**config.mk**
```make
export PLATFORM = ihp-sg13g2
export DESIGN_NAME = vid_pack_writer
export DESIGN_NICKNAME = d
export VERILOG_FILES = /design/src/rtl/vid_pkg.sv /design/src/rtl/vid_row_packer.sv /design/src/rtl/vid_pack_writer.sv
export SDC_FILE = /design/constraint.sdc
export NUM_CORES = 1
export LEC_CHECK = 0
export BUFFER_PORTS_ARGS = -buffer_cell sg13g2_buf_4
export CELL_PAD_IN_SITES_DETAIL_PLACEMENT = 0
export CELL_PAD_IN_SITES_GLOBAL_PLACEMENT = 1
export CORE_ASPECT_RATIO = 1.4
export CORE_MARGIN = 20
export CORE_UTILIZATION = 28
export CTS_BUF_LIST = sg13g2_buf_4 sg13g2_buf_8
export CTS_CLUSTER_DIAMETER = 30
export DETAILED_ROUTE_END_ITERATION = 10
export PLACE_DENSITY_LB_ADDON = 0.1
export SYNTH_ARGS = -nofsm -noshare
export SYNTH_HDL_FRONTEND = slang
export SYNTH_SLANG_ARGS = --single-unit
```
**constraint.sdc**
```tcl
create_clock -name clk -period 2.1 [get_ports clk]
set_clock_uncertainty 0.1 [all_clocks]
set_input_delay 0.21 -clock clk [delete_from_list [all_inputs] [get_ports clk]]
set_output_delay 0.21 -clock clk [all_outputs]
set_load 0.02 [all_outputs]
```
**src/rtl/vid_pkg.sv**
```systemverilog
// Shared constants and FSM encoding for the vertex-ID pack writer.
// Latency: none (definitions only).
// Backpressure: none (definitions only).
package vid_pkg;

  localparam int VID_BW_DEF     = 16;
  localparam int Q_DEF          = 16;
  localparam int ADDR_SPACE_DEF = 4;
  localparam int NUM_ROWS_DEF   = 16;

  // Invalid-vertex sentinel at the default ID width; the read side skips lanes holding it.
  localparam logic [VID_BW_DEF-1:0] VID_PAD = '1;

  typedef enum logic [1:0] {
    ST_FILL     = 2'd0,
    ST_FLUSH    = 2'd1,
    ST_WAIT_ACK = 2'd2
  } wr_state_t;

endpackage

```
**src/rtl/vid_row_packer.sv**
```systemverilog
// Packs Q vertex IDs into one row; emits the merged row and a commit strobe on the filling transfer.
// Latency: row/commit are combinational off the accepting transfer; buffer clears on that same edge.
// Backpressure: none of its own; the caller gates transfers with fire.
// Build option VID_PACK_PAD_EN: unfilled lanes hold all-ones instead of zero.
module vid_row_packer
  import vid_pkg::*;
#(
  parameter int Q      = Q_DEF,
  parameter int VID_BW = VID_BW_DEF
) (
  input  logic                en_clk_unused_guard_n,
  input  logic                clk,
  input  logic                rst,
  input  logic                fire,
  input  logic [VID_BW-1:0]   in_vid,
  input  logic                in_last,
  output logic [VID_BW*Q-1:0] row,
  output logic                commit
);

  localparam int LANE_W = (Q > 1) ? $clog2(Q) : 1;

`ifdef VID_PACK_PAD_EN
  localparam logic [VID_BW-1:0] PAD_VAL = {VID_BW{1'b1}};
`else
  localparam logic [VID_BW-1:0] PAD_VAL = '0;
`endif

  logic [LANE_W-1:0]   lane_cnt;
  logic [VID_BW*Q-1:0] row_buf;
  logic [VID_BW*Q-1:0] row_merged;

  // Current buffer with the incoming ID dropped into its lane, so a commit sees the complete row.
  always_comb begin
    row_merged = row_buf;
    row_merged[VID_BW*lane_cnt +: VID_BW] = in_vid;
  end

  assign row    = row_merged;
  assign commit = fire && ((lane_cnt == LANE_W'(Q - 1)) || in_last) && en_clk_unused_guard_n;

  // Lane fill; a commit restarts at lane 0 with a pad-filled buffer for full-rate back-to-back rows.
  always_ff @(posedge clk) begin
    if (rst || commit) begin
      lane_cnt <= '0;
      row_buf  <= {Q{PAD_VAL}};
    end else if (fire) begin
      lane_cnt <= lane_cnt + 1'b1;
      row_buf  <= row_merged;
    end
  end

endmodule

```
**src/rtl/vid_pack_writer.sv**
```systemverilog
// Streams vertex IDs into packed SRAM rows at consecutive addresses, then handshakes batch completion.
// Latency: final ID accepted at t -> wsb low at t+1 -> batch_done pulse at t+2.
// Backpressure: in_ready drops from batch-end commit until batch_ack; no address wrap within a batch.
// Build option VID_PACK_PAD_EN selects the pad value of partial rows (all-ones vs zero).
module vid_pack_writer
  import vid_pkg::*;
#(
  parameter int ADDR_SPACE = ADDR_SPACE_DEF,
  parameter int Q          = Q_DEF,
  parameter int VID_BW     = VID_BW_DEF,
  parameter int NUM_ROWS   = NUM_ROWS_DEF
) (
  input  logic                  clk,
  input  logic                  rst,
  input  logic                  in_valid,
  output logic                  in_ready,
  input  logic [VID_BW-1:0]     in_vid,
  input  logic                  in_last,
  output logic                  wsb,
  output logic [ADDR_SPACE-1:0] waddr,
  output logic [VID_BW*Q-1:0]   wdata,
  output logic                  batch_done,
  output logic [ADDR_SPACE:0]   rows_written,
  input  logic                  batch_ack
);

  localparam logic [ADDR_SPACE:0] ROW_LAST = (ADDR_SPACE + 1)'(NUM_ROWS - 1);

  wr_state_t             state;
  logic [ADDR_SPACE:0]   row_ptr;
  logic                  fire;
  logic                  commit;
  logic                  batch_end;
  logic [VID_BW*Q-1:0]   row;

  assign fire         = in_valid && in_ready;
  assign batch_end    = in_last || (row_ptr == ROW_LAST);
  assign rows_written = row_ptr;

  vid_row_packer #(
    .Q      (Q),
    .VID_BW (VID_BW)
  ) u_packer (
    .en_clk_unused_guard_n (1'b1),
    .clk                   (clk),
    .rst                   (rst),
    .fire                  (fire),
    .in_vid                (in_vid),
    .in_last               (in_last),
    .row                   (row),
    .commit                (commit)
  );

  // Batch FSM plus registered SRAM write port; wsb is a single-cycle low per committed row.
  always_ff @(posedge clk) begin
    if (rst) begin
      state      <= ST_FILL;
      in_ready   <= 1'b1;
      wsb        <= 1'b1;
      waddr      <= '0;
      wdata      <= '0;
      batch_done <= 1'b0;
      row_ptr    <= '0;
    end else begin
      wsb        <= 1'b1;
      batch_done <= 1'b0;
      if (commit) begin
        wsb   <= 1'b0;
        waddr <= row_ptr[ADDR_SPACE-1:0];
        wdata <= row;
      end
      if (!wsb) begin
        row_ptr <= row_ptr + 1'b1;
      end
      case (state)
        ST_FILL: begin
          if (commit && batch_end) begin
            state    <= ST_FLUSH;
            in_ready <= 1'b0;
          end
        end
        ST_FLUSH: begin
          state      <= ST_WAIT_ACK;
          batch_done <= 1'b1;
        end
        ST_WAIT_ACK: begin
          if (batch_ack) begin
            state    <= ST_FILL;
            in_ready <= 1'b1;
            row_ptr  <= '0;
          end
        end
        default: begin
          state    <= ST_FILL;
          in_ready <= 1'b1;
        end
      endcase
    end
  end

endmodule
```
==> flow_metrics.py, run 1 <==
metrics = {
    "power": {
        "p_leak_nw": 7690,
        "pwr-share-comb": 0.066,
        "power.switching_mw": 5.75,
        "p_clk_frac": 0.455,
        "p_sw_frac": 0.193,
        "ir_drop_uv": 9200,
        "p_int_mw": 24.0,
        "p_seq_frac": 0.479,
        "p_per_area_nw_per_um2": 465,
    },
    "floorplanning": {
        "initial_core_util": 0.283,
        "core-area_sq_um": 182000,
        "pin_count": 289,
        "taps": 0,
        "dieArea_sq_um": 220000,
        "fp-row-count": 133,
        "die_w_microns": 402,
        "die-height_microns": 547,
    },
    "global_routing": {
        "grt_usage": 0.0931,
        "use_metal2": 0.224,
        "grt_pass1_vias": 25800,
        "grt_util_metal4": 0.00319,
        "antenna_found_initial": 1,
        "grt_pass1_wl_microns": 223000,
        "grt_start_max_net_pins": 17,
        "use_metal3": 0.152,
        "grt_remaining_overflow": 0,
        "busiest_layer": "Metal2",
    },
    "drt": {
        "antenna_left": 0,
        "vias": 24900,
        "viasPerCell": 5.91,
        "wl_microns": 159000,
        "wl_per_cell_microns": 37.8,
        "firstDrtPassIters": 5,
        "drc_errors": 0,
        "drt_iter0_drc": 1521,
    },
    "worst_setup_path": {
        "worstRegToRegCells": 6,
        "critPathBufInv": 2,
        "cp_cell_sequence": "nand3b_1 -> buf_1 -> nor2_1 -> buf_1 -> a22oi_1 -> nor2_1",
        "worstPathRequired_ps": 2330,
        "cp_max_fo": 8,
        "cp-end-kind": "flip-flop",
        "crit_cells": 6,
        "critPathLaunchType": "flip-flop",
        "crit_family": "simple AND/OR/NAND/NOR gates",
        "path_class": "flip-flop to flip-flop",
        "cp_slowest_cell": "nor2_1",
        "cp.arrival_ps": 2100,
        "critPathMaxStageDelay_ps": 380,
    },
    "timing": {
        "fin_crit_sh": 0.891,
        "grt_setup_unrepaired": "no",
        "period_minus_slack_ps": 1870,
        "setup_viol": 0,
        "slew_headroom": 0.779,
        "drv_fanout": 1,
        "worst_pin_slew_ps": 554,
        "maxSlewViolCount": 0,
        "fmax_ghz": 0.534,
        "fin_setup_tns_ps": 0,
        "fin_ws_ps": 229,
        "hold_violations": 0,
    },
    "run_status": {
        "status": "finished, violations left",
        "violations": "fanout limit",
    },
    "synthesis": {
        "synthFlopType": "dfrbpq_1",
        "synth_area_leaders": "dfrbpq_1 (50%), a221oi_1 (7.2%), a21oi_1 (7.1%), buf_8 (6.4%), nor2_1 (4.7%)",
        "ys_types": 37,
        "synth_most_common_cell": "dfrbpq_1",
        "yosysTopAreaCellShare": 0.505,
        "synth.avg_cell_area_sq_um": 18.1,
        "synthTopCellsByCount": "dfrbpq_1 (530), a21oi_1 (405), nor2_1 (330)",
        "synth_area_leader_cell": "dfrbpq_1",
        "ys_ff_latch": 530,
        "ys_seq_area_frac": 0.505,
        "synth_area_sq_um": 51400,
        "synthCells": 2839,
        "ys_warn_count": 1,
    },
    "hold_path": {
        "hp-class": "primary input to flip-flop",
        "whs_path_depth": 5,
    },
    "layout": {
        "instances_no_fill": 4206,
        "layout.nets": 4084,
        "drive_above_1_share": 0.183,
        "synthToLayoutAreaGrowth_pct": 24.7,
        "antenna_cells": 0,
    },
    "placement": {
        "place_inst": 3815,
        "hpwl_microns": 123000,
        "gp_congestion": 0.511,
        "pre_cts_slack_ps": 156,
        "io_buffer_count": 288,
    },
    "clock_tree": {
        "clk_latency_ps": 470,
        "clock_path_buffers": 4,
        "clk_pin_slew_ps": 20,
        "root_buffer": "buf_8",
        "clock_sinks": 530,
        "cts_setup_buffers": 0,
        "cts_tree": "built",
        "htreeDepth": 5,
        "cts_buffers": 226,
    },
    "flow_run": {
        "maxCapViolCount": 0,
    },
}
-- flip-flops by register name, indices dropped and copies added, names as in the netlist --
name               count
batch_done             1
state                  2
wsb                    1
u_packer.lane_cnt      4
rows_written           5
waddr                  4
in_ready               1
u_packer.row_buf     256
wdata                256
-- path summary, 6_finish.rpt --
kind                              start                                 to  slack, ps
setup / recovery  in_ready$_SDFFE_PP1P_   u_packer.row_buf[5]$_SDFFE_PP0P_        230
hold / removal                  in_last  u_packer.lane_cnt[2]$_SDFFE_PP0P_        160
hold reg to reg   waddr[1]$_SDFFE_PP0P_              waddr[1]$_SDFFE_PP0P_        200
setup reg to reg  in_ready$_SDFFE_PP1P_   u_packer.row_buf[5]$_SDFFE_PP0P_        230
-- area by class of cell --
type / count / area, sq um
fill: 11900 / 118000
multi-input combinational: 1838 / 18000
timing repair buffer: 855 / 9040
sequential: 530 / 26000
clock buffer: 259 / 6110
tie: 530 / 3850
inverter: 82 / 446
clock inverter: 112 / 724
-- worst reg2reg max path, stage delays in order, from the launching register on --
cell      delay [ps]
dfrbpq_1         300
nand3b_1         160
buf_1            240
nor2_1           390
buf_1            340
a22oi_1          140
nor2_1            70
-- repair_timing --
item / CTS / global route
endpoints found under the setup margin: 0 / 6
hold buffers: 19 / 1
resized for setup: 0 / 1
endpoints found under the hold margin: 28 / 1
-- per-stage QoR --
step           instance area, sq um  power, mW  utilization  hold slack [ps]
3_3_place_gp                  56900       16.3        0.313              189
6_report                      64100       29.8        0.352              156
2_1_floorplan                 55300       15.6            -              180
3_5_place_dp                  57000       16.3        0.313              196
4_1_cts                       64100       29.9        0.352             1.16
5_1_grt                       64100       30.7        0.352             94.8
-- cell families after synthesis --
family | Yosys count | synth area share
buf+inv | 470 | 0.145
compound gates | 946 | 0.197
flops | 530 | 0.505
other cells | 1 | 0.000141
simple gates | 824 | 0.129
mux | 64 | 0.0226
xor+xnor | 4 | 0.00113
-- power groups by stage --
stage | logic [mW] | clock network (mW) | registers (mW)
2_1_floorplan | 1.08 | 0 | 14.5
3_3_place_gp | 1.96 | 0 | 14.4
3_5_place_dp | 1.96 | 0 | 14.4
4_1_cts | 1.99 | 13.6 | 14.3
5_1_grt | 2.17 | 14.2 | 14.3
6_report | 1.96 | 13.6 | 14.3
-- placed cells by master, fill, tap and decap left out, types with 5 or more instances in the layout --
cell,instances
a21oi_2,19
tiehi,530
buf_1,446
nand2_2,5
nand2_1,242
a22oi_1,34
nor2_2,18
nor3_1,168
nor3_2,10
dfrbpq_1,530
nor2b_1,21
o21ai_1,230
nand2b_1,6
a221oi_1,256
inv_1,133
buf_4,309
inv_2,60
buf_2,62
a21oi_1,405
mux2_1,64
nor2_1,330
buf_8,277
dlygate4sd3_1,20
-- routing by layer --
layer	wire, microns	share of wire	up-vias
Metal3	71000	0.45	535
Metal1	-	-	12600
Metal5	77	0.00048	-
Metal4	4730	0.030	8
Metal2	83400	0.52	11700
(Power assumes the default switching activity.)
==> inputs of run 2 (changes only) <==
clock period = 1.55 ns   (was 2.1 ns; I/O delays follow)
==> run 2 against run 1 <==
  * The run still ends with fanout limit unresolved
  * Non-clock buffer count grew 74
  * Maximum frequency grew 24%
  * Sequential share of layout area shrank 0.78 points
  * Combinational power grew 43%
  * Setup slack lost 190 ps
  * Cell count grew 1.2%
  * Global-route usage is essentially flat
  * Die area is the same
  * Clock-buffer cell count shrank 14
  * Core utilization grew 0.70 points
==> flow_metrics.py, run 2 (same netlist as run 1, synthesis figures left out) <==
metrics = {
    "layout": {
        "layout_common_cells": "tiehi (530), dfrbpq_1 (528), a21oi_1 (400), buf_1 (376), buf_4 (338)",
        "layout.nets": 4152,
        "antenna_cells": 0,
        "final_core_utilization": 0.359,
        "synthToLayoutAreaGrowth_pct": 27.2,
        "final_area_sq_um": 65400,
        "drive_above_1_share": 0.213,
        "final_common_cell": "tiehi",
    },
    "drt": {
        "viasPerCell": 5.84,
        "wl_per_cell_microns": 37.3,
        "firstDrtPassIters": 5,
        "wl_microns": 159000,
        "antenna_left": 0,
        "drt_iter0_drc": 1347,
        "vias": 24900,
        "drc_errors": 0,
    },
    "worst_setup_path": {
        "critPathLaunchType": "flip-flop",
        "worstRegToRegCells": 8,
        "cp_max_fo": 8,
        "cp.arrival_ps": 1720,
        "path_class": "flip-flop to flip-flop",
        "cp-end-kind": "flip-flop",
        "worstPathRequired_ps": 1760,
    },
    "floorplanning": {
        "dieArea_sq_um": 220000,
        "core-area_sq_um": 182000,
        "initial_core_util": 0.283,
        "die-height_microns": 547,
        "die_w_microns": 402,
        "pin_count": 289,
        "taps": 0,
        "fp-row-count": 133,
    },
    "global_routing": {
        "grt_remaining_overflow": 0,
        "antenna_found_initial": 0,
        "grt_start_max_net_pins": 17,
        "grt_usage": 0.0928,
        "grt_pass1_vias": 25900,
        "grt_pass1_wl_microns": 223000,
    },
    "hold_path": {
        "whs_path_depth": 2,
        "hp-class": "flip-flop to flip-flop",
    },
    "power": {
        "p_per_area_nw_per_um2": 606,
        "power.total_mw": 39.6,
        "p_sw_frac": 0.192,
        "p_leak_nw": 7640,
        "p_int_mw": 32.0,
        "p_clk_frac": 0.441,
        "power.switching_mw": 7.60,
        "pwr-share-comb": 0.071,
        "p_seq_frac": 0.488,
        "ir_drop_uv": 17200,
    },
    "placement": {
        "io_buffer_count": 288,
        "gp_congestion": 0.513,
        "pre_cts_slack_ps": -21.2,
        "dpl_cell_area_sq_um": 58300,
        "hpwl_microns": 122000,
    },
    "clock_tree": {
        "htreeDepth": 5,
        "clock_path_buffers": 4,
        "cts_buffers": 220,
        "clk_latency_ps": 460,
        "clock_sinks": 530,
        "root_buffer": "buf_8",
        "clk_pin_slew_ps": 30,
        "cts_tree": "built",
    },
    "timing": {
        "worst_pin_slew_ps": 380,
        "fin_ws_ps": 38.3,
        "fin_crit_sh": 0.975,
        "hold_violations": 0,
        "setup_viol": 0,
        "slew_headroom": 0.848,
        "grt_setup_unrepaired": "yes",
        "maxSlewViolCount": 0,
        "fmax_ghz": 0.662,
        "fin_setup_tns_ps": 0,
        "period_minus_slack_ps": 1510,
        "drv_fanout": 1,
    },
    "run_status": {
        "status": "finished, violations left",
        "violations": "fanout limit",
    },
    "flow_run": {
        "maxCapViolCount": 0,
    },
}
## run 2: cell types whose count changed in the layout (fill, tap and decap cells not counted), sizes merged
cell and delta:
inv -10, buf +59, dlygate4sd3 +1
## run 2: what timing repair did
item	in CTS	in global routing
endpoints found under the setup margin	52	125
resized for setup	6	38
setup buffers	6	5
hold buffers	21	0
pin swaps	2	5
endpoints found under the hold margin	48	0
## run 2: layout make-up
class,count,area (sq um)
Clock buffer,245,5780
Clock inverter,102,680
Fill cell,11900,117000
Inverter,82,446
Multi-Input combinational cell,1838,18000
Sequential cell,530,26000
Tie cell,530,3850
Timing Repair Buffer,929,10600
## run 2: path summary, 6_finish.rpt
path	from	end	slack, ps
setup / recovery	u_packer.lane_cnt[1]$_SDFFE_PP0P_	wdata[93]$_SDFFE_PP0P_	40
hold / removal	waddr[2]$_SDFFE_PP0P_	waddr[2]$_SDFFE_PP0P_	200
setup reg to reg	u_packer.lane_cnt[1]$_SDFFE_PP0P_	wdata[93]$_SDFFE_PP0P_	40
hold reg to reg	waddr[2]$_SDFFE_PP0P_	waddr[2]$_SDFFE_PP0P_	200
## run 2: critical path: stages, from the launching register on
cell      delay, ps
dfrbpq_1        230
buf_1           130
nand2b_2        130
buf_4           130
buf_4           120
buf_1           140
nor3_1          130
a21oi_1          90
a221oi_1        180
## run 2: power by group through the flow
stage | clock [mW] | combinational, mW | sequential, mW
6_report | 17.5 | 2.81 | 19.3
5_1_grt | 18.4 | 3.10 | 19.4
4_1_cts | 17.6 | 2.84 | 19.3
3_5_place_dp | 0 | 2.78 | 19.5
3_3_place_gp | 0 | 2.78 | 19.5
2_1_floorplan | 0 | 1.46 | 19.6
## run 2: stage by stage
| stage | hold slack (ps) | instances |
|---|---|---|
| after global placement | 191 | 3876 |
| after global routing | 98.1 | 4256 |
| after floorplan | 180 | 3368 |
| after CTS | 101 | 4251 |
| final | 200 | 4256 |
| after detailed placement | 195 | 3877 |
## run 2: per-layer routing
metal	share of wire	vias up	wire, microns	GRT usage
Metal3	0.45	493	71300	0.152
Metal5	0.000069	-	11	0
Metal1	-	12700	-	-
Metal4	0.023	4	3630	0.00152
Metal2	0.53	11700	83600	0.224
==> inputs of run 3 (changes only) <==
CORE_ASPECT_RATIO = 1.1   (was 1.4)
SETUP_SLACK_MARGIN = 0.2   (was default)
==> run 3 against run 2 <==
  * The run still ends with fanout limit unresolved
  * Critical path depth grew 1
  * Sequential power about the same
  * Cell count grew 4.5%
  * Register-to-register slack improved by 97 ps
  * Clock-buffer cell count grew 10
  * First-iteration DRC count fell by 2.6%
  * Sequential cell count did not move
  * Clock power is 3% higher
  * Worst hold slack got worse by 4.0 ps
  * Largest power group unchanged
==> flow_metrics.py, run 3 (same netlist as run 1, synthesis figures left out) <==
metrics = {
    "run_status": {
        "status": "finished, violations left",
        "violations": "fanout limit",
    },
    "global_routing": {
        "grt_pass1_vias": 26300,
        "grt_start_max_net_pins": 17,
        "grt_usage": 0.0932,
        "antenna_found_initial": 0,
        "grt_remaining_overflow": 0,
        "grt_pass1_wl_microns": 225000,
    },
    "power": {
        "power.total_mw": 40.8,
        "p_per_area_nw_per_um2": 560,
        "p_leak_nw": 7380,
        "ir_drop_uv": 16000,
    },
    "placement": {
        "hpwl_microns": 122000,
        "io_buffer_count": 288,
        "gp_congestion": 0.517,
        "dpl_cell_area_sq_um": 58900,
    },
    "layout": {
        "final_area_sq_um": 72900,
        "drive_above_1_share": 0.306,
        "antenna_cells": 0,
        "num-fill-cells": 11400,
        "layout.nets": 4339,
        "final_core_utilization": 0.400,
        "synthToLayoutAreaGrowth_pct": 41.7,
        "layout_common_cells": "tiehi (530), dfrbpq_1 (525), buf_8 (459), buf_4 (391), a21oi_1 (325)",
        "final_common_cell": "tiehi",
    },
    "clock_tree": {
        "clk_latency_ps": 460,
        "clk_pin_slew_ps": 30,
        "clock_path_buffers": 4,
        "cts_tree": "built",
        "htreeDepth": 5,
        "root_buffer": "buf_8",
        "cts_buffers": 240,
        "clock_sinks": 530,
    },
    "timing": {
        "period_minus_slack_ps": 1410,
        "fin_crit_sh": 0.913,
        "fmax_ghz": 0.707,
        "hold_violations": 0,
        "slew_headroom": 0.792,
        "setup_viol": 0,
        "worst_pin_slew_ps": 520,
        "drv_fanout": 1,
        "grt_setup_unrepaired": "yes",
        "maxSlewViolCount": 0,
    },
    "floorplanning": {
        "initial_core_util": 0.283,
        "dieArea_sq_um": 220000,
        "taps": 0,
        "fp-row-count": 118,
        "core-area_sq_um": 182000,
        "die_w_microns": 449,
        "pin_count": 289,
        "die-height_microns": 489,
    },
    "drt": {
        "drc_errors": 0,
        "viasPerCell": 5.73,
        "drt_iter0_drc": 1312,
        "wl_per_cell_microns": 36.6,
        "wl_microns": 163000,
        "firstDrtPassIters": 5,
        "vias": 25500,
        "antenna_left": 0,
    },
    "worst_setup_path": {
        "cp_max_fo": 8,
        "cp.arrival_ps": 1630,
        "path_class": "flip-flop to flip-flop",
        "worstRegToRegCells": 9,
        "critPathLaunchType": "flip-flop",
        "cp-end-kind": "flip-flop",
        "regToRegStartpoint": "u_packer.lane_cnt[0]$_SDFFE_PP0P_",
        "worstPathRequired_ps": 1760,
        "ff2ff_setup_slack_ps": 140,
        "startpoint": "u_packer.lane_cnt[0]$_SDFFE_PP0P_",
    },
    "flow_run": {
        "maxCapViolCount": 0,
    },
    "hold_path": {
        "hp-class": "flip-flop to flip-flop",
        "whs_path_depth": 2,
        "hold_start": "u_packer.row_buf[132]$_SDFFE_PP0P_",
    },
}
-- run 3: report_power, final --
group | switching [mW] | total (mW) | internal, mW
Sequential | 0.208 | 19.3 | 19.1
Clock | 5.77 | 18.1 | 12.3
Combinational | 1.88 | 3.40 | 1.52
-- run 3: final cells by class --
type / instances / area, sq um / area share
flip-flops and latches: 530 / 26000 / 0.357
multi-input cells: 1838 / 19000 / 0.260
repair buffers: 1096 / 16900 / 0.232
clock buffers: 255 / 6010 / 0.0826
tie cells: 530 / 3850 / 0.0528
clock inverters: 115 / 711 / 0.00976
inverters: 82 / 448 / 0.00615
-- run 3: worst max-delay path, cell delays in order, from the launching register on --
cell	delay (ps)
dfrbpq_2	220
and3_2	120
buf_1	80
a21o_2	180
buf_8	90
buf_16	100
buf_16	90
buf_16	70
buf_8	70
a221oi_1	150
-- run 3: metrics by stage --
stage / TNS (ps) / cells / worst slack [ps] / hold slack [ps]
4_1_cts: 0 / 4332 / 134 / 151
3_5_place_dp: -402 / 3883 / -182 / 195
2_1_floorplan: 0 / 3368 / 315 / 180
5_1_grt: 0 / 4446 / 45.2 / 161
6_report: 0 / 4446 / 135 / 196
3_3_place_gp: -484 / 3882 / -161 / 192
-- run 3: what timing repair did --
item / 4_1_cts / 5_1_grt
endpoints found under the hold margin: 43 / 0
pin swaps: 53 / 176
hold buffers: 21 / 0
endpoints found under the setup margin: 512 / 491
setup buffers: 58 / 114
resized for setup: 223 / 535
-- run 3: metal layers --
metal,vias to the layer above,GRT usage,wire [microns]
Metal5,-,0.000215,261
Metal2,11900,0.216,82000
Metal3,480,0.161,76700
Metal1,13100,-,-
Metal4,16,0.00141,3640
-- run 3: final timing paths --
check                                       end
max                     wdata[247]$_SDFFE_PP0P_
min          u_packer.row_buf[132]$_SDFFE_PP0P_
max reg2reg             wdata[247]$_SDFFE_PP0P_
min reg2reg  u_packer.row_buf[132]$_SDFFE_PP0P_
